$ cat config.mk
export PLATFORM = ihp-sg13g2
export DESIGN_NAME = ula_sequenciador
export DESIGN_NICKNAME = d
export VERILOG_FILES = /design/src/rtl/ula_pkg.sv /design/src/rtl/ula_calc_flags.sv /design/src/rtl/ula_sequenciador.sv
export SDC_FILE = /design/constraint.sdc
export NUM_CORES = 1
export LEC_CHECK = 0
export ABC_AREA = 1
export BUFFER_PORTS_ARGS = -buffer_cell sg13g2_buf_4
export CAP_MARGIN = 10
export CORE_MARGIN = 20
export CORE_UTILIZATION = 30
export CTS_CLUSTER_DIAMETER = 50
export DETAILED_ROUTE_END_ITERATION = 16
export PLACE_DENSITY = 0.55
export SLEW_MARGIN = 40
export SYNTH_ARGS = -nofsm -noshare
export SYNTH_HDL_FRONTEND = slang
export SYNTH_SLANG_ARGS = --single-unit
$ cat constraint.sdc
create_clock -name clk -period 2.3 [get_ports clk]
set_input_delay 0.115 -clock clk [delete_from_list [all_inputs] [get_ports clk]]
set_output_delay 0.115 -clock clk [all_outputs]
set_load 0.02 [all_outputs]
$ cat src/rtl/ula_pkg.sv
// Shared opcode constants, FSM state type and flag bit positions for the ULA
// sequencer and its flag calculator.
package ula_pkg;

   localparam logic [4:0] OP_SOMA    = 5'b00000;
   localparam logic [4:0] OP_SOMA1   = 5'b00001;
   localparam logic [4:0] OP_INC     = 5'b00011;
   localparam logic [4:0] OP_SUB1    = 5'b00100;
   localparam logic [4:0] OP_SUB     = 5'b00101;
   localparam logic [4:0] OP_DEC     = 5'b00110;
   localparam logic [4:0] OP_SHL     = 5'b01000;
   localparam logic [4:0] OP_SAR     = 5'b01001;
   localparam logic [4:0] OP_ZERO    = 5'b10000;
   localparam logic [4:0] OP_PASSA_A = 5'b10101;

   localparam int FLAG_Z = 3;
   localparam int FLAG_C = 2;
   localparam int FLAG_N = 1;
   localparam int FLAG_O = 0;

   typedef enum logic [1:0] {
      OCIOSO,
      EXECUTA,
      DESLOCA,
      RESPONDE
   } estado_t;

   function automatic logic eh_opcode_valido(input logic [4:0] op);
      return !((op == 5'b00010) || (op == 5'b00111) ||
               ((op >= 5'b01010) && (op <= 5'b01111)));
   endfunction

   function automatic logic eh_deslocamento(input logic [4:0] op);
      return (op == OP_SHL) || (op == OP_SAR);
   endfunction

endpackage

$ cat src/rtl/ula_calc_flags.sv
// Combinational Z/C/N/O generator; recomputes carry and overflow from the
// operands so the status never depends on the ULA itself.
module ula_calc_flags
   import ula_pkg::*;
#(
   parameter int BITS_PALAVRA = 16
) (
   input  logic [4:0]              op_i,
   input  logic [BITS_PALAVRA:0]   a_i,
   input  logic [BITS_PALAVRA:0]   b_i,
   input  logic [BITS_PALAVRA:0]   result_i,
   input  logic                    carry_desl_i,
   output logic [3:0]              flags_o
);

   logic [BITS_PALAVRA:0]   bEfetivo;
   logic                    cin;
   logic                    aritmetica;
   logic [BITS_PALAVRA+1:0] soma;

   always_comb begin
      bEfetivo   = '0;
      cin        = 1'b0;
      aritmetica = 1'b1;
      unique case (op_i)
         OP_SOMA:  bEfetivo = b_i;
         OP_SOMA1: begin bEfetivo = b_i;  cin = 1'b1; end
         OP_INC:   cin = 1'b1;
         OP_SUB1:  bEfetivo = ~b_i;
         OP_SUB:   begin bEfetivo = ~b_i; cin = 1'b1; end
         OP_DEC:   bEfetivo = '1;
         default:  aritmetica = 1'b0;
      endcase

      soma = {1'b0, a_i} + {1'b0, bEfetivo} + {{(BITS_PALAVRA+1){1'b0}}, cin};

      flags_o         = '0;
      flags_o[FLAG_Z] = (result_i == '0);
      flags_o[FLAG_N] = result_i[BITS_PALAVRA];
      if (aritmetica) begin
         flags_o[FLAG_C] = (soma >> (BITS_PALAVRA + 1)) != '0;
         flags_o[FLAG_O] = (a_i[BITS_PALAVRA] == bEfetivo[BITS_PALAVRA]) &&
                           (result_i[BITS_PALAVRA] != a_i[BITS_PALAVRA]);
      end else if (eh_deslocamento(op_i)) begin
         flags_o[FLAG_C] = carry_desl_i;
      end
   end

endmodule

$ cat src/rtl/ula_sequenciador.sv
// Multi-cycle controller in front of the combinational ULA: one operation per
// handshake, multi-bit shifts as repeated 1-bit passes, registered result/flags.
module ula_sequenciador
   import ula_pkg::*;
#(
   parameter int BITS_PALAVRA  = 16,
   parameter int BITS_CONTROLE = 5,
   parameter int BITS_QTD      = 4
) (
   input  logic                     clk,
   input  logic                     rst_n,
   input  logic                     req_valid,
   output logic                     req_ready,
   input  logic [4:0]               req_op,
   input  logic [BITS_PALAVRA:0]    req_a,
   input  logic [BITS_PALAVRA:0]    req_b,
   input  logic [BITS_QTD-1:0]      req_qtd,
   output logic                     resp_valid,
   input  logic                     resp_ready,
   output logic [BITS_PALAVRA:0]    resp_resultado,
   output logic [3:0]               resp_flags,
   output logic                     resp_erro,
   output logic [BITS_PALAVRA:0]    ula_operandoA,
   output logic [BITS_PALAVRA:0]    ula_operandoB,
   output logic [BITS_CONTROLE:0]   ula_controle,
   input  logic [BITS_PALAVRA:0]    ula_resultado
);

   estado_t                 estado_q, estado_d;
   logic [4:0]              op_q, op_d;
   logic [BITS_PALAVRA:0]   a_q, a_d;
   logic [BITS_PALAVRA:0]   b_q, b_d;
   logic [BITS_QTD-1:0]     qtd_q, qtd_d;
   logic [BITS_PALAVRA:0]   resultado_q, resultado_d;
   logic [3:0]              flags_q, flags_d;
   logic                    erro_q, erro_d;

   logic [4:0]              opEfetivo;
   logic [BITS_PALAVRA:0]   ulaA;
   logic [BITS_PALAVRA:0]   ulaB;
   logic                    bitPerdido;
   logic [3:0]              flagsCalc;

   always_ff @(posedge clk or negedge rst_n) begin
      if (!rst_n) begin
         estado_q    <= OCIOSO;
         op_q        <= '0;
         a_q         <= '0;
         b_q         <= '0;
         qtd_q       <= '0;
         resultado_q <= '0;
         flags_q     <= '0;
         erro_q      <= 1'b0;
      end else begin
         estado_q    <= estado_d;
         op_q        <= op_d;
         a_q         <= a_d;
         b_q         <= b_d;
         qtd_q       <= qtd_d;
         resultado_q <= resultado_d;
         flags_q     <= flags_d;
         erro_q      <= erro_d;
      end
   end

   // a_q doubles as the shift accumulator while in DESLOCA.
   always_comb begin
      estado_d    = estado_q;
      op_d        = op_q;
      a_d         = a_q;
      b_d         = b_q;
      qtd_d       = qtd_q;
      resultado_d = resultado_q;
      flags_d     = flags_q;
      erro_d      = erro_q;
      opEfetivo   = OP_ZERO;
      ulaA        = '0;
      ulaB        = '0;
      bitPerdido  = 1'b0;

      unique case (estado_q)
         OCIOSO: begin
            if (req_valid) begin
               op_d     = req_op;
               a_d      = req_a;
               b_d      = req_b;
               qtd_d    = req_qtd;
               estado_d = (eh_deslocamento(req_op) && (req_qtd != '0)) ? DESLOCA : EXECUTA;
            end
         end
         EXECUTA: begin
            if (eh_opcode_valido(op_q)) begin
               opEfetivo = eh_deslocamento(op_q) ? OP_PASSA_A : op_q;
               ulaA      = a_q;
               ulaB      = b_q;
            end
            resultado_d = ula_resultado;
            flags_d     = flagsCalc;
            erro_d      = !eh_opcode_valido(op_q);
            estado_d    = RESPONDE;
         end
         DESLOCA: begin
            opEfetivo  = op_q;
            ulaA       = a_q;
            bitPerdido = (op_q == OP_SHL) ? a_q[BITS_PALAVRA] : a_q[0];
            a_d        = ula_resultado;
            qtd_d      = qtd_q - {{(BITS_QTD-1){1'b0}}, 1'b1};
            if (qtd_q == {{(BITS_QTD-1){1'b0}}, 1'b1}) begin
               resultado_d = ula_resultado;
               flags_d     = flagsCalc;
               erro_d      = 1'b0;
               estado_d    = RESPONDE;
            end
         end
         RESPONDE: begin
            if (resp_ready) begin
               estado_d = OCIOSO;
            end
         end
         default: estado_d = OCIOSO;
      endcase
   end

   ula_calc_flags #(
      .BITS_PALAVRA (BITS_PALAVRA)
   ) u_calc_flags (
      .op_i         (opEfetivo),
      .a_i          (ulaA),
      .b_i          (ulaB),
      .result_i     (ula_resultado),
      .carry_desl_i (bitPerdido),
      .flags_o      (flagsCalc)
   );

   assign req_ready      = (estado_q == OCIOSO);
   assign resp_valid     = (estado_q == RESPONDE);
   assign resp_resultado = resultado_q;
   assign resp_flags     = flags_q;
   assign resp_erro      = erro_q;
   assign ula_operandoA  = ulaA;
   assign ula_operandoB  = ulaB;
   assign ula_controle   = {{(BITS_CONTROLE-4){1'b0}}, opEfetivo};

endmodule

Yosys cells after proc, flatten, opt, wreduce, memory -nomap -nowiden
Cells that the tools add are included.
{"block": "totals", "reg_bits": 67, "input_bits": 64, "output_inout_bits": 64}
{"block": "op_classes", "n_addsub": 3, "n_lt_le_gt_ge": 2, "n_eq_ne": 22, "mux": 30, "n_bitwise": 1, "reduce_logical": 22}
{"op": "case mux 17 bit (2 select lines)", "count": 3}
{"op": "2-to-1 mux 17 bit", "count": 5}
{"op": "case mux 17 bit (3 select lines)", "count": 1}
{"op": "== test 5 x 4 -> 1 bit (second input constant)", "count": 6}
{"op": "== test 5 x 3 -> 1 bit (second input constant)", "count": 4}
{"op": "adder 17 x 17 -> 18 bit", "count": 1}
{"op": "adder 18 x 1 -> 18 bit", "count": 1}
{"op": "logical NOT 17 bit", "count": 1}
{"op": "inverter 17 bit", "count": 1}
{"op": "case mux 4 bit (2 select lines)", "count": 2}
{"op": "== test 5 x 2 -> 1 bit (second input constant)", "count": 2}
{"op": "2-to-1 mux 5 bit", "count": 2}
{"op": "case mux 5 bit (2 select lines)", "count": 1}
{"op": "2-to-1 mux 1 bit", "count": 8}
{"op": "2-to-1 mux 2 bit", "count": 4}
{"op": "2-to-1 mux 4 bit", "count": 2}
{"op": "case mux 2 bit (4 select lines)", "count": 1}
{"op": "AND reduction 2 bit", "count": 3}
{"op": "OR reduction 6 bit", "count": 1}
{"op": "== test 5 x 1 -> 1 bit (second input constant)", "count": 1}
{"op": "greater-or-equal comparator 5 x 4 -> 1 bit (second input constant)", "count": 1}
{"op": "<= comparator 5 x 4 -> 1 bit (second input constant)", "count": 1}
{"op": "logical NOT 5 bit", "count": 1}
{"op": "logical OR 1 bit", "count": 5}
{"op": "other kinds (16)", "count": 22}

Depth between registers and ports, before layout
Gate-level depths: netlist (run 1).
{"block": "depth", "depth_word": 13, "ltp_mapped": 26, "depth_no_buf": 26}

Cells and area by module
From an unflattened synthesis (run 1), not the netlist that was laid out.
{"block": "hier_totals", "cells_unflattened": 523, "hier_area_um2": 7264.7}
{"module": "ula_sequenciador", "n_inst": 1, "cells_each": 371, "area_each_um2": 5958.5}
{"module": "ula_calc_flags", "n_inst": 1, "cells_each": 152, "area_each_um2": 1306.3}

Worst setup path before layout (run 1)
Ideal clock, no wire load.
{"block": "synth_path", "path_kind": "reg2reg", "from": "register op_q[2]", "to": "register flags_q[2], in the netlist resp_flags[2]", "setup_time_ns": 0.121, "t_arrival_ns": 1.701, "t_required_ns": 2.179, "path_slack_ns": 0.478, "stages_incl_launch_ff": 23, "n_path_buf": 2, "synth_period_minus_slack_ns": 1.822, "path_cell_list": "dfrbpq_1 -> inv_1 -> nand2_1 -> nand3_1 -> nand2_2 -> nand2_1 -> nand2_2 -> nand2_2 -> nand2_1 -> inv_1 -> nor2_2 -> and2_1 -> buf_4 -> buf_8 -> a21oi_1 -> o21ai_1 -> or2_1 -> nand3_1 -> nor3_2 -> nand2_1 -> nand2_1 -> nand2_2 -> a21oi_2"}
{"block": "synth_between", "elab_chain_cells": 13}
{"element": "start: declaration", "line": "ula_sequenciador.sv:30", "source": "logic [4:0] op_q, op_d;"}
{"element": "start signal: assignment", "line": "ula_sequenciador.sv:56", "source": "op_q <= op_d;"}
{"element": "greater-or-equal comparator 5 x 4 -> 1 bit, or another cell as far along", "line": "ula_pkg.sv:30", "source": "((op >= 5'b01010) && (op <= 5'b01111)));"}
{"element": "logical AND 1 bit, or another cell as far along", "line": "ula_pkg.sv:30"}
{"element": "logical OR 1 bit or 2-to-1 mux 5 bit (tied branches)", "line": "ula_pkg.sv:29, ula_sequenciador.sv:93"}
{"element": "2-to-1 mux 5 bit", "line": "ula_sequenciador.sv:92", "source": "if (eh_opcode_valido(op_q)) begin"}
{"element": "case mux 5 bit (2 select lines) (*)", "line": "ula_sequenciador.sv:81", "source": "unique case (estado_q)"}
{"element": "net ula_controle[2]", "line": "ula_sequenciador.sv:25", "source": "output logic [BITS_CONTROLE:0] ula_controle,"}
{"element": "== test 5 x 1 -> 1 bit, or another cell as far along", "line": "ula_calc_flags.sv:25", "source": "unique case (op_i)"}
{"element": "OR reduction 2 bit (no line)"}
{"element": "case mux 17 bit (3 select lines)", "line": "ula_calc_flags.sv:25"}
{"element": "adder 17 x 17 -> 18 bit", "line": "ula_calc_flags.sv:35", "source": "soma = {1'b0, a_i} + {1'b0, bEfetivo} + {{(BITS_PALAVRA+1){1'b0}}, cin};"}
{"element": "adder 18 x 1 -> 18 bit", "line": "ula_calc_flags.sv:35"}
{"element": "2-to-1 mux 1 bit (*)", "line": "ula_calc_flags.sv:40", "source": "if (aritmetica) begin"}
{"element": "2-to-1 mux 4 bit", "line": "ula_sequenciador.sv:108", "source": "if (qtd_q == {{(BITS_QTD-1){1'b0}}, 1'b1}) begin"}
{"element": "case mux 4 bit (2 select lines) (*)", "line": "ula_sequenciador.sv:81"}
{"element": "end signal: assignment", "line": "ula_sequenciador.sv:61", "source": "flags_q <= flags_d;"}
{"element": "end: declaration", "line": "ula_sequenciador.sv:35", "source": "logic [3:0] flags_q, flags_d;"}
Mark *: on every way through the listed nets, which the timed path passes. The rest lies on a longest branch. The select of a mux whose other input is x is not followed.
A chain may end at the register's enable or synchronous reset.

Worst setup path in the final report (run 1)
{"block": "layout_path", "from": "register estado_q[1]", "to": "register flags_q[2], in the netlist resp_flags[2]"}
{"block": "layout_between", "elab_chain_cells": 10}
{"element": "start: declaration", "line": "ula_sequenciador.sv:29", "source": "estado_t estado_q, estado_d;"}
{"element": "start signal: assignment", "line": "ula_sequenciador.sv:55", "source": "estado_q <= estado_d;"}
{"element": "== test 2 bit or == test 2 x 1 -> 1 bit (tied branches)", "line": "ula_sequenciador.sv:81"}
{"element": "case mux 5 bit (2 select lines)", "line": "ula_sequenciador.sv:81"}
{"element": "== test 5 x 1 -> 1 bit, or another cell as far along", "line": "ula_calc_flags.sv:25"}
{"element": "OR reduction 2 bit (no line)"}
{"element": "case mux 17 bit (3 select lines)", "line": "ula_calc_flags.sv:25"}
{"element": "adder 17 x 17 -> 18 bit", "line": "ula_calc_flags.sv:35"}
{"element": "adder 18 x 1 -> 18 bit", "line": "ula_calc_flags.sv:35"}
{"element": "2-to-1 mux 1 bit", "line": "ula_calc_flags.sv:40"}
{"element": "2-to-1 mux 4 bit", "line": "ula_sequenciador.sv:108"}
{"element": "case mux 4 bit (2 select lines)", "line": "ula_sequenciador.sv:81"}
Parallel ways exist; a longest one is shown, timed or not. The select of a mux whose other input is x is not followed.

==> impl_results.md, run 1 <==
* Setup crit start kind: flop
* Metal2 WL at around 9.2 mm
* Hold_sp: req_op[1]
* Starting Density at between 30% and 40%
* Initial antenna violation count at 0
* Pleak at approximately 890 nW
* Clk slew on worst S/H paths at ~0.03 ns
* Share of power burned in registers at between 30 and 40%
* Clock sink count at 66
* Diode count at 0
* Share of the core filled with cells at between 40 and 50%
* IO Count at about 130
* Critical path class: reg -> reg
* Chip width at 194 um
* Reg-to-reg endpoint: resp_flags[2]
* Worst path setup slack after routing at between 0.15 and 0.2 ns
* Hold Vio Cnt, Final at 0
* Multi-input gate area at 3180 um^2
* Count of cell types in the netlist at 30
* Final #Nets at between 700 and 800
* Share of layout cells above drive strength 1 at a little under a quarter
* Actual slew at the worst max-slew pin at between 0.3 and 0.4 ns
* Routed vias/inst at roughly 5.4
* CP arrival at about 2.3 ns
* Largest net degree at the start of global routing at 17
* Worst skew pair latency at between 0.2 and 0.3 ns
* Worst slew margin at between 80% and 90%
* Tot Pwr at about 6.5 mW
* YS warnings at 1
* Max-fanout violation count at 1
* Number of global-route vias before repair at just over 4k
* Area Overhead vs Synth at 41.6%
* Non-filler cells, final at between 700 and 800
* Syn Area/Cell at between 10 and 15 um^2
* Metal4 WL at 273 um
* Grt ovf at 0
* Htree depth at 4
* Setup skew after layout at around 0.011 ns
* Post-synthesis sequential area ratio at between 40 and 50%
* FF+latch count, synth at 66
* Clk pwr share at 22.9%
* Post-Place Setup Slack at 0.0510 ns
* Minimum clock period at 2.12 ns
* Comb pwr share at around two fifths
* Total number of vias at ~3.8k
* P per Cell Area at between 600 and 700 nW/um^2
* # setup viols final at 0
* Placed insts at 660
* Critical R2R Launch: estado_q[1]
* First-pass DRT Iterations at 4
* Max Freq at between 400 and 500 MHz
* PortBufs at around 130
* Dominant synthesized flop cell: dfrbpq_1
* Failing checks: fanout limit
* DR iter-0 viols at around 140
* Cell count after synthesis at roughly 520
* FF-to-FF setup slack at 0.18 ns
* Tap Cells at 0
* R2R cell count at 24
* DR DRC count at 0
* Max Buffers Root-to-Sink at 2
* Design area at slightly above 10,000 um^2
* Part of the cycle the worst path needs at between 90 and 100%
* Sw frac at a little under a third
* Status: complete, but fails checks
* CP Max Fanout at 8
* Core area at roughly 23,000 um^2
* Die H at roughly 190 um
* Syn nets at ~580
* Fill cells at ~1.5k
* Total track usage at under 10%
* CTS root buffer: buf_8
* Hold Crit Endpoint: op_q[1]
* Data required, critical path at 2.48 ns
* Drt wl/cell at between 20 and 30 um
* # rows at 40
* CTS tree: built
* Metal3 WL at 8.68 mm
* Worst hold margin at between 0.015 and 0.02 ns
* Internal power at roughly 4.5 mW
* Placed Area at between 8000 and 9000 um^2
* Hold Path Class: in -> reg
* First-pass GRT wire length at about 28 mm
* Worst IR drop on VDD at just over 0.005 V
* Mapped Area at about 7100 um^2
* Cts bufs inserted at 17
* Final HPWL DP at 15.3 mm
* Number of max-cap violations at 0
* CP Capture Type: flop
* Sum Neg Setup Slack at 0 ns
* Final wirelength at between 15 and 20 mm
* Sw power at 2.08 mW
* Slew Limit Fails at 0
* DRT antenna net count at 0
* Unrepaired setup endpoints after global routing: no
* GP Congestion at ~0.54
* Register area at between 3000 and 4000 um^2
* Hold Crit Depth at 3
* Die Area at about 38,000 um^2
==> critical path, stage by stage (launching register included) <==
cell and delay (ns):
dfrbpq_1 0.29, inv_4 0.05, nor2_2 0.14, inv_4 0.07, nand3_1 0.05, nand3_1 0.10
buf_4 0.11, nor3_1 0.13, nand3_1 0.18, buf_1 0.18, nand2_1 0.07, nor2_1 0.05
nor2_1 0.06, nor2_1 0.04, nand2_1 0.04, nand2_1 0.04, nand2_1 0.04, nand2_1 0.06
nand2_1 0.04, nand2_1 0.05, nand2_1 0.04, nand2_1 0.05, nand2_1 0.04, nand2_2 0.05
a21oi_2 0.05
==> logic make-up (layout without fill, tap and decap cells) <==
logic type      Yosys count  in the layout  share of synthesized area, %
other cells               1              1                         0.102
flops                    66             66                          45.5
buf+inv                 103            293                          9.78
simple gates            214            214                          24.7
mux                      20             20                          5.11
compound gates          113            113                          14.8
==> power by group through the flow <==
stage | clock network (mW) | logic (mW) | registers, mW
after global placement | 0 | 2.47 | 2.54
after floorplan | 0 | 1.43 | 2.56
final | 1.50 | 2.50 | 2.53
after global routing | 1.59 | 2.77 | 2.58
after CTS | 1.53 | 2.51 | 2.54
after detailed placement | 0 | 2.50 | 2.55
==> layout by cell type (no fill, tap or decap) <==
master,netlist,layout
buf_16,0,16
inv_4,4,4
buf_4,4,127
o21ai_1,56,56
nor2_1,56,56
a21o_1,1,1
dfrbpq_1,66,66
nand2b_2,1,1
nand3_1,23,23
nor4_1,5,4
nor3_1,4,4
a21oi_2,1,1
nor2_2,6,6
and2_1,2,2
nor2b_1,13,13
buf_8,2,1
buf_1,18,45
tielo,1,1
a21oi_1,45,45
nand2_1,86,86
or2_1,2,2
dlygate4sd3_1,0,12
a22oi_1,10,10
buf_2,2,1
nand4_1,3,3
nand2b_1,3,3
mux2_1,20,20
nand2_2,6,6
inv_1,73,87
nand3b_1,1,1
nor4_2,1,2
nor3_2,2,2
==> worst max path at each step <==
stage / from / to / slack, ns / cells past startpoint
floorplan: op_q[2] / resp_flags[2] / 0.48 / 22
global placement: estado_q[1] / resp_flags[2] / 0.15 / 18
CTS: estado_q[1] / resp_flags[2] / 0.06 / 18
finish: estado_q[1] / resp_flags[2] / 0.18 / 24
global route: estado_q[1] / resp_flags[2] / 0.002 / 24
detailed placement: estado_q[1] / resp_flags[2] / 0.05 / 18
==> state kept, by name, summed over array words and instances, names as in the netlist <==
name and cells:
a_q 17, b_q 17, resp_resultado 16, op_q 5, qtd_q 4, resp_flags 4, estado_q 2, resp_erro 1
==> layout make-up <==
class,instances,area share [%]
Clock buffer,17,7.45
Clock inverter,14,0.757
Inverter,77,4.38
Multi-Input combinational cell,347,31.6
Sequential cell,66,32.1
Tie cell,1,0.0721
Timing Repair Buffer,185,23.6
==> synth_stat cells (3+ instances only) <==
library cell / number / area (um^2)
nand3_1: 23 / 209
o21ai_1: 56 / 508
nor2_2: 6 / 65.3
buf_1: 18 / 131
dfrbpq_1: 66 / 3230
mux2_1: 20 / 363
nor2b_1: 13 / 118
nand2_2: 6 / 65.3
a21oi_1: 45 / 408
a22oi_1: 10 / 108
nand2b_1: 3 / 27.2
inv_4: 4 / 43.5
inv_1: 73 / 397
nand4_1: 3 / 32.7
nand2_1: 86 / 624
nor4_1: 5 / 54.4
buf_4: 4 / 58.1
nor2_1: 56 / 406
nor3_1: 4 / 36.3
==> what timing repair did <==
item                       CTS  global route
hold endpoints to repair    12             0
setup buffers                0             4
setup endpoints to repair    0             1
hold buffers                12             0
resized for setup            0             2
==> metal layers <==
layer | share of wire (%) | GRT usage, % | vias up
Metal5 | 0 | 0 | -
Metal4 | 1.5 | 0 | 0
Metal3 | 48 | 11.5 | 51
Metal2 | 51 | 15.5 | 1673
Metal1 | - | - | 2086
Power figures use the tool's default switching activity.
==> run 2, diff against run 1 <==
--- a/config.mk
+++ b/config.mk
@@ -13,6 +13,7 @@
 export CTS_CLUSTER_DIAMETER = 50
 export DETAILED_ROUTE_END_ITERATION = 16
 export PLACE_DENSITY = 0.55
+export REMOVE_ABC_BUFFERS = 1
 export SLEW_MARGIN = 40
 export SYNTH_ARGS = -nofsm -noshare
 export SYNTH_HDL_FRONTEND = slang
==> run 2 against run 1 <==
  * The run still ends with fanout limit unresolved
  * Setup slack worse by 0.0093 ns
  * Critical path depth shrank 5
  * Sequential share of layout area fell by 0.22 points
  * Sequential power about the same
  * Combinational power about the same
  * First-iteration DRC count is 0.74% lower
  * Routed wire length fell by 1.1%
  * Die area is the same
  * Design area grew 0.68%
  * Core utilization up 0.30 points
  * Via count increased by 1.6%
  * Final cell count grew 0.57%
==> impl_results.md, run 2 (synthesis results as in run 1) <==
* Final HPWL DP at 14.9 mm (-2.1%)
* Number of max-cap violations at 0 (unchanged)
* Tot Pwr at 6.56 mW (+0.39%)
* Grt ovf at 0 (unchanged)
* Actual slew at the worst max-slew pin at 0.238 ns (-0.0794 ns)
* DR iter-0 viols at 134 (-0.74%)
* Share of layout cells above drive strength 1 at 24.6% (+0.99 points)
* Failing checks: fanout limit
* Initial antenna violation count at 0 (unchanged)
* Max-fanout violation count at 1 (unchanged)
* Clock sink count at 66 (unchanged)
* Hold Path Class: in -> reg
* Htree depth at 4 (unchanged)
* Placed Area at 9000 um^2 (about the same)
* Die Area at 37,600 um^2 (unchanged)
* Worst IR drop on VDD at 0.00518 V (+0.71%)
* Largest net degree at the start of global routing at 17 (unchanged)
* Worst slew margin at 90.5% (+3.2 points)
* # rows at 40 (unchanged)
* Pleak at 896 nW (+0.26%)
* DR DRC count at 0 (unchanged)
* Number of global-route vias before repair at 4,040 (-1.4%)
* Minimum clock period at 2.13 ns (+0.00927 ns)
* Cts bufs inserted at 17 (unchanged)
* First-pass GRT wire length at 27.2 mm (-1.3%)
* Max Freq at 470 MHz (-0.44%)
* Part of the cycle the worst path needs at 92.4% (+0.40 points)
* Max Buffers Root-to-Sink at 2 (unchanged)
* DRT antenna net count at 0 (unchanged)
* Total number of vias at 3,871 (+1.6%)
* Tap Cells at 0 (unchanged)
* Fill cells at 1,439 (-1.8%)
* Die H at 194 um (unchanged)
* PortBufs at 126 (unchanged)
* P per Cell Area at 647 nW/um^2 (-0.30%)
* Diode count at 0 (unchanged)
* Commonest non-fill, non-tap cell in the layout: buf_4
* Design area at 10,100 um^2 (+0.68%)
* Chip width at 194 um (unchanged)
* Share of the core filled with cells at 43.6% (+0.30 points)
* Status: complete, but fails checks
* CP arrival at 2.30 ns (about the same)
* Data required, critical path at 2.48 ns (about the same)
* Clk slew on worst S/H paths at 0.03 ns (about the same)
* GP Congestion at 0.527 (-1.6%)
* Total track usage at 6.55% (-0.11 points)
* Final #Nets at 763 (+0.53%)
* Commonest cells after routing, fill and taps aside: buf_4, inv_1, nand2_1
* Setup crit start kind: flop
* Starting Density at 30.6% (unchanged)
* Final wirelength at 18.0 mm (-1.1%)
* CP Capture Type: flop
* CTS tree: built
* First-pass DRT Iterations at 5 (+1)
* Worst skew pair latency at 0.29 ns (about the same)
* Core area at 23,200 um^2 (unchanged)
* Area Overhead vs Synth at 42.6%
* Slew Limit Fails at 0 (unchanged)
* Hold Vio Cnt, Final at 0 (unchanged)
* CTS root buffer: buf_8
* Setup skew after layout at 0.00985 ns (-0.000740 ns)
* IO Count at 128 (unchanged)
* Critical path class: reg -> reg
* CP Max Fanout at 7 (-1)
* # setup viols final at 0 (unchanged)
* Routed vias/inst at 5.44 (+1.0%)
* Drt wl/cell at 25.3 um (-1.6%)
## run 2: cell count changes in the layout (fill, tap and decap cells not counted), sizes merged
| cell | delta |
|---|---|
| buf | +3 |
| dlygate4sd3 | +1 |
## run 2: area by class of cell
| cell class | count | area, um^2 | share of cell area [%] |
|---|---|---|---|
| sequential | 66 | 3230 | 31.9 |
| clock buffer | 17 | 749 | 7.39 |
| multi-input combinational | 347 | 3200 | 31.6 |
| clock inverter | 14 | 76.2 | 0.752 |
| timing repair buffer | 189 | 2420 | 23.9 |
| inverter | 77 | 443 | 4.37 |
| tie | 1 | 7.26 | 0.0716 |
## run 2: metrics by stage
stage | hold slack [ns] | cells | setup slack, ns | setup TNS, ns
2_1_floorplan | 0.212 | 491 | -0.0820 | -0.0820
3_3_place_gp | 0.284 | 660 | 0.207 | 0
3_5_place_dp | 0.286 | 660 | 0.0831 | 0
4_1_cts | 0.000559 | 694 | 0.0623 | 0
5_1_grt | 0.00166 | 711 | -0.0305 | -0.0305
6_report | 0.0162 | 711 | 0.174 | 0
## run 2: path summary, 6_finish.rpt
| check | startpoint | end | slack [ns] | depth (start not counted) |
|---|---|---|---|---|
| min in group asynchronous | rst_n | estado_q[1] | 0.05 | 1 |
| worst min-delay path | req_op[0] | op_q[0] | 0.02 | 3 |
| max in group asynchronous | rst_n | b_q[8] | 1.57 | 4 |
| worst max-delay path | estado_q[1] | resp_flags[2] | 0.17 | 19 |
| worst min register to register | resp_resultado[14] | resp_resultado[14] | 0.29 | 2 |
| worst max register to register | estado_q[1] | resp_flags[2] | 0.17 | 19 |
## run 2: routing by layer
layer | GRT usage (%) | wire length, um
Metal2 | 16.4 | 9760
Metal3 | 10.4 | 7830
Metal4 | 0 | 404
Metal5 | 0 | 0
## run 2: timing repair
item | in CTS | in global routing
endpoints found under the setup margin | 0 | 1
resized for setup | 0 | 9
setup buffers | 0 | 7
hold endpoints to repair | 3 | 10
hold buffers | 3 | 10
## run 2: report_power, final
group	internal (mW)	switching [mW]
combinational	1.09	1.43
sequential	2.32	0.215
clock	1.06	0.441
## run 2: worst max-delay path: stages (launching register included)
cell	delay [ns]
dfrbpq_1	0.29
inv_4	0.05
nor2_2	0.09
inv_4	0.05
nand2_2	0.05
nand3_1	0.10
buf_4	0.11
nor3_2	0.11
buf_1	0.15
nand2_2	0.12
buf_1	0.15
o21ai_1	0.16
nor2_1	0.08
nor2_2	0.08
nand3_1	0.10
nor3_2	0.10
nand2_1	0.06
nand2_1	0.05
nand2_2	0.05
a21oi_2	0.06
==> run 3, diff against run 2 <==
--- a/config.mk
+++ b/config.mk
@@ -6,13 +6,13 @@
 export NUM_CORES = 1
 export LEC_CHECK = 0
 export ABC_AREA = 1
-export BUFFER_PORTS_ARGS = -buffer_cell sg13g2_buf_4
 export CAP_MARGIN = 10
-export CORE_MARGIN = 20
 export CORE_UTILIZATION = 30
+export CTS_BUF_LIST = sg13g2_buf_16
 export CTS_CLUSTER_DIAMETER = 50
 export DETAILED_ROUTE_END_ITERATION = 16
-export PLACE_DENSITY = 0.55
+export DONT_BUFFER_PORTS = 1
+export PLACE_DENSITY = 0.48
 export REMOVE_ABC_BUFFERS = 1
 export SLEW_MARGIN = 40
 export SYNTH_ARGS = -nofsm -noshare
==> run 3 against run 2 <==
  * The run still ends with fanout limit unresolved
  * First-iteration DRC count increased by 28%
  * Sequential cell count stayed put
  * Sequential share of layout area rose by 6.8 points
  * Total power shrank 6.7%
  * Design area shrank 18%
  * Setup slack better by 0.040 ns
  * Combinational power fell by 24%
  * Count of clock-buffer cells in the layout unchanged
  * Critical path depth did not move
  * Routed wire length down 4.8%
  * Global-route usage hardly changed
  * Clock power about the same
  * Critical endpoint unchanged
  * Highest routed layer unchanged
==> impl_results.md, run 3 (synthesis results as in run 1) <==
* Cts bufs inserted at 17 (unchanged)
* Sw power at 2.02 mW (-3.4%)
* GP Congestion at 0.525 (-0.36%)
* Setup skew after layout at 0.00521 ns (-0.00464 ns)
* CTS tree: built
* Number of max-cap violations at 0 (unchanged)
* Pleak at 973 nW (+8.6%)
* Reg-to-reg endpoint: resp_flags[2]
* Drt wl/cell at 28.7 um (+13%)
* Max-fanout violation count at 1 (unchanged)
* CP delay by family, top: simple AND/OR/NAND/NOR gates
* Fill cells at 1,524 (+5.9%)
* CP startpoint: estado_q[0]
* Final wirelength at 17.1 mm (-4.8%)
* FF-to-FF setup slack at 0.21 ns (+0.04 ns)
* Total number of vias at 3,509 (-9.4%)
* Minimum clock period at 2.09 ns (-0.0401 ns)
* Die H at 189 um (-2.6%)
* Share of power burned in registers at 43.4% (+4.8 points)
* # setup viols final at 0 (unchanged)
* Worst skew pair latency at 0.22 ns (-0.07 ns)
* Commonest non-fill, non-tap cell in the layout: inv_1
* P per Cell Area at 732 nW/um^2 (+13%)
* CP Buf/Inv Count at 5 (unchanged)
* Tot Pwr at 6.12 mW (-6.7%)
* # rows at 40 (unchanged)
* Htree depth at 4 (unchanged)
* Data required, critical path at 2.39 ns (-0.09 ns)
* Sum Neg Setup Slack at 0 ns (unchanged)
* Hold Path Class: in -> async
* Sw frac at 33.0% (+1.1 points)
* Routed vias/inst at 5.88 (+8.0%)
* Final #Nets at 649 (-15%)
* Tap Cells at 0 (unchanged)
* Actual slew at the worst max-slew pin at 0.354 ns (+0.116 ns)
* Number of cells on the critical path at 19 (unchanged)
* Part of the cycle the worst path needs at 90.7% (-1.7 points)
* Post-Place Setup Slack at 0.114 ns (+0.0314 ns)
* CP arrival at 2.18 ns (-0.12 ns)
* Hold Vio Cnt, Final at 0 (unchanged)
* DR iter-0 viols at 171 (+28%)
* Design area at 8350 um^2 (-18%)
* Max Buffers Root-to-Sink at 2 (unchanged)
* Placed Area at 7280 um^2 (-19%)
* Chip width at 189 um (-2.6%)
* Worst path max stage delay at 0.22 ns (-0.07 ns)
* Worst IR drop on VDD at 0.0127 V (+140%)
* Slew Limit Fails at 0 (unchanged)
* Worst path setup slack after routing at 0.214 ns (+0.0401 ns)
* Worst path slowest cell: dfrbpq_1
* Final HPWL DP at 13.6 mm (-8.9%)
* Core area at 23,200 um^2 (unchanged)
* Comb pwr share at 31.6% (-7.0 points)
* Internal power at 4.10 mW (-8.3%)
* Initial antenna violation count at 0 (unchanged)
* Diode count at 0 (unchanged)
* First-pass DRT Iterations at 5 (unchanged)
* Share of layout cells above drive strength 1 at 8.21% (-16 points)
* Failing checks: fanout limit
* CTS root buffer: buf_16
* Total track usage at 6.56% (+0.0088 points)
* Worst hold margin at 0.00631 ns (-0.00984 ns)
* Area Overhead vs Synth at 17.5%
* CP most frequent cell: nand2_2
* Clock sink count at 66 (unchanged)
* Clk pwr share at 25.0% (+2.1 points)
* Critical path class: reg -> reg
* First-pass GRT wire length at 25.4 mm (-6.5%)
* Starting Density at 30.6% (unchanged)
* Worst slew margin at 85.9% (-4.6 points)
* Clk slew on worst S/H paths at 0.02 ns (about the same)
* Non-filler cells, final at 597 (-16%)
* Commonest cells after routing, fill and taps aside: inv_1, nand2_1, dfrbpq_1
* CP Max Fanout at 8 (+1)
* Share of the core filled with cells at 36.0% (-7.7 points)
* Die Area at 35,700 um^2 (-5.1%)
* IO Count at 128 (unchanged)
* DR DRC count at 0 (unchanged)
* Number of global-route vias before repair at 3,610 (-11%)
* Critical path cell sequence: inv_1, nor2_2, inv_1, nand2_2, nand3_1, buf_4, nor3_2, buf_1, nand2_2, buf_1, o21ai_1, nor2_1, nor2_2, nand3_1, nor3_2, nand2_1, nand2_1, nand2_2, a21oi_2
* Critical R2R Launch: estado_q[0]
* PortBufs at 0 (-100%)
* Status: complete, but fails checks
* Placed insts at 549 (-17%)
* DRT antenna net count at 0 (unchanged)
* CP Capture Type: flop
* Largest net degree at the start of global routing at 67 (+50)
* Critical Path End: resp_flags[2]
* R2R cell count at 19 (unchanged)
* Grt ovf at 0 (unchanged)
* Setup crit start kind: flop
* Max Freq at 479 MHz (+1.9%)
-- run 3: how the worst min path moves through the flow --
stage	startpoint	to	slack, ns	cells past startpoint
finish	rst_n	resp_resultado[3]	0.006	0
floorplan	rst_n	a_q[0]	0.21	0
CTS	req_b[7]	b_q[7]	0.002	1
global placement	req_op[2]	op_q[2]	0.23	2
global route	req_b[9]	b_q[9]	0.002	1
detailed placement	req_op[2]	op_q[2]	0.24	2
-- run 3: power groups by stage --
| stage | sequential [mW] | combinational, mW | clock [mW] |
|---|---|---|---|
| after CTS | 2.66 | 1.90 | 1.56 |
| after global placement | 2.66 | 1.88 | 0 |
| after detailed placement | 2.67 | 1.90 | 0 |
| after floorplan | 2.58 | 1.32 | 0 |
| after global routing | 2.71 | 2.20 | 1.61 |
| final | 2.65 | 1.93 | 1.53 |
-- run 3: timing repair --
item | 4_1_cts | 5_1_grt
endpoints found under the setup margin | 0 | 1
hold buffers | 3 | 3
setup buffers | 0 | 11
gates resized for setup | 0 | 8
hold endpoints to repair | 3 | 3
-- run 3: final cells by class --
cell class / count / area (um^2) / area share [%]
clock buffers: 17 / 771 / 9.24
clock inverters: 14 / 76.2 / 0.913
inverters: 77 / 443 / 5.30
multi-input cells: 347 / 3190 / 38.2
flip-flops and latches: 66 / 3240 / 38.7
tie cells: 1 / 7.26 / 0.0869
repair buffers: 75 / 624 / 7.48
-- run 3: metal layers --
layer	wire length, um	global-route usage [%]
Metal3	8010	11.0
Metal2	8880	15.7
Metal4	239	0
Metal5	0	0
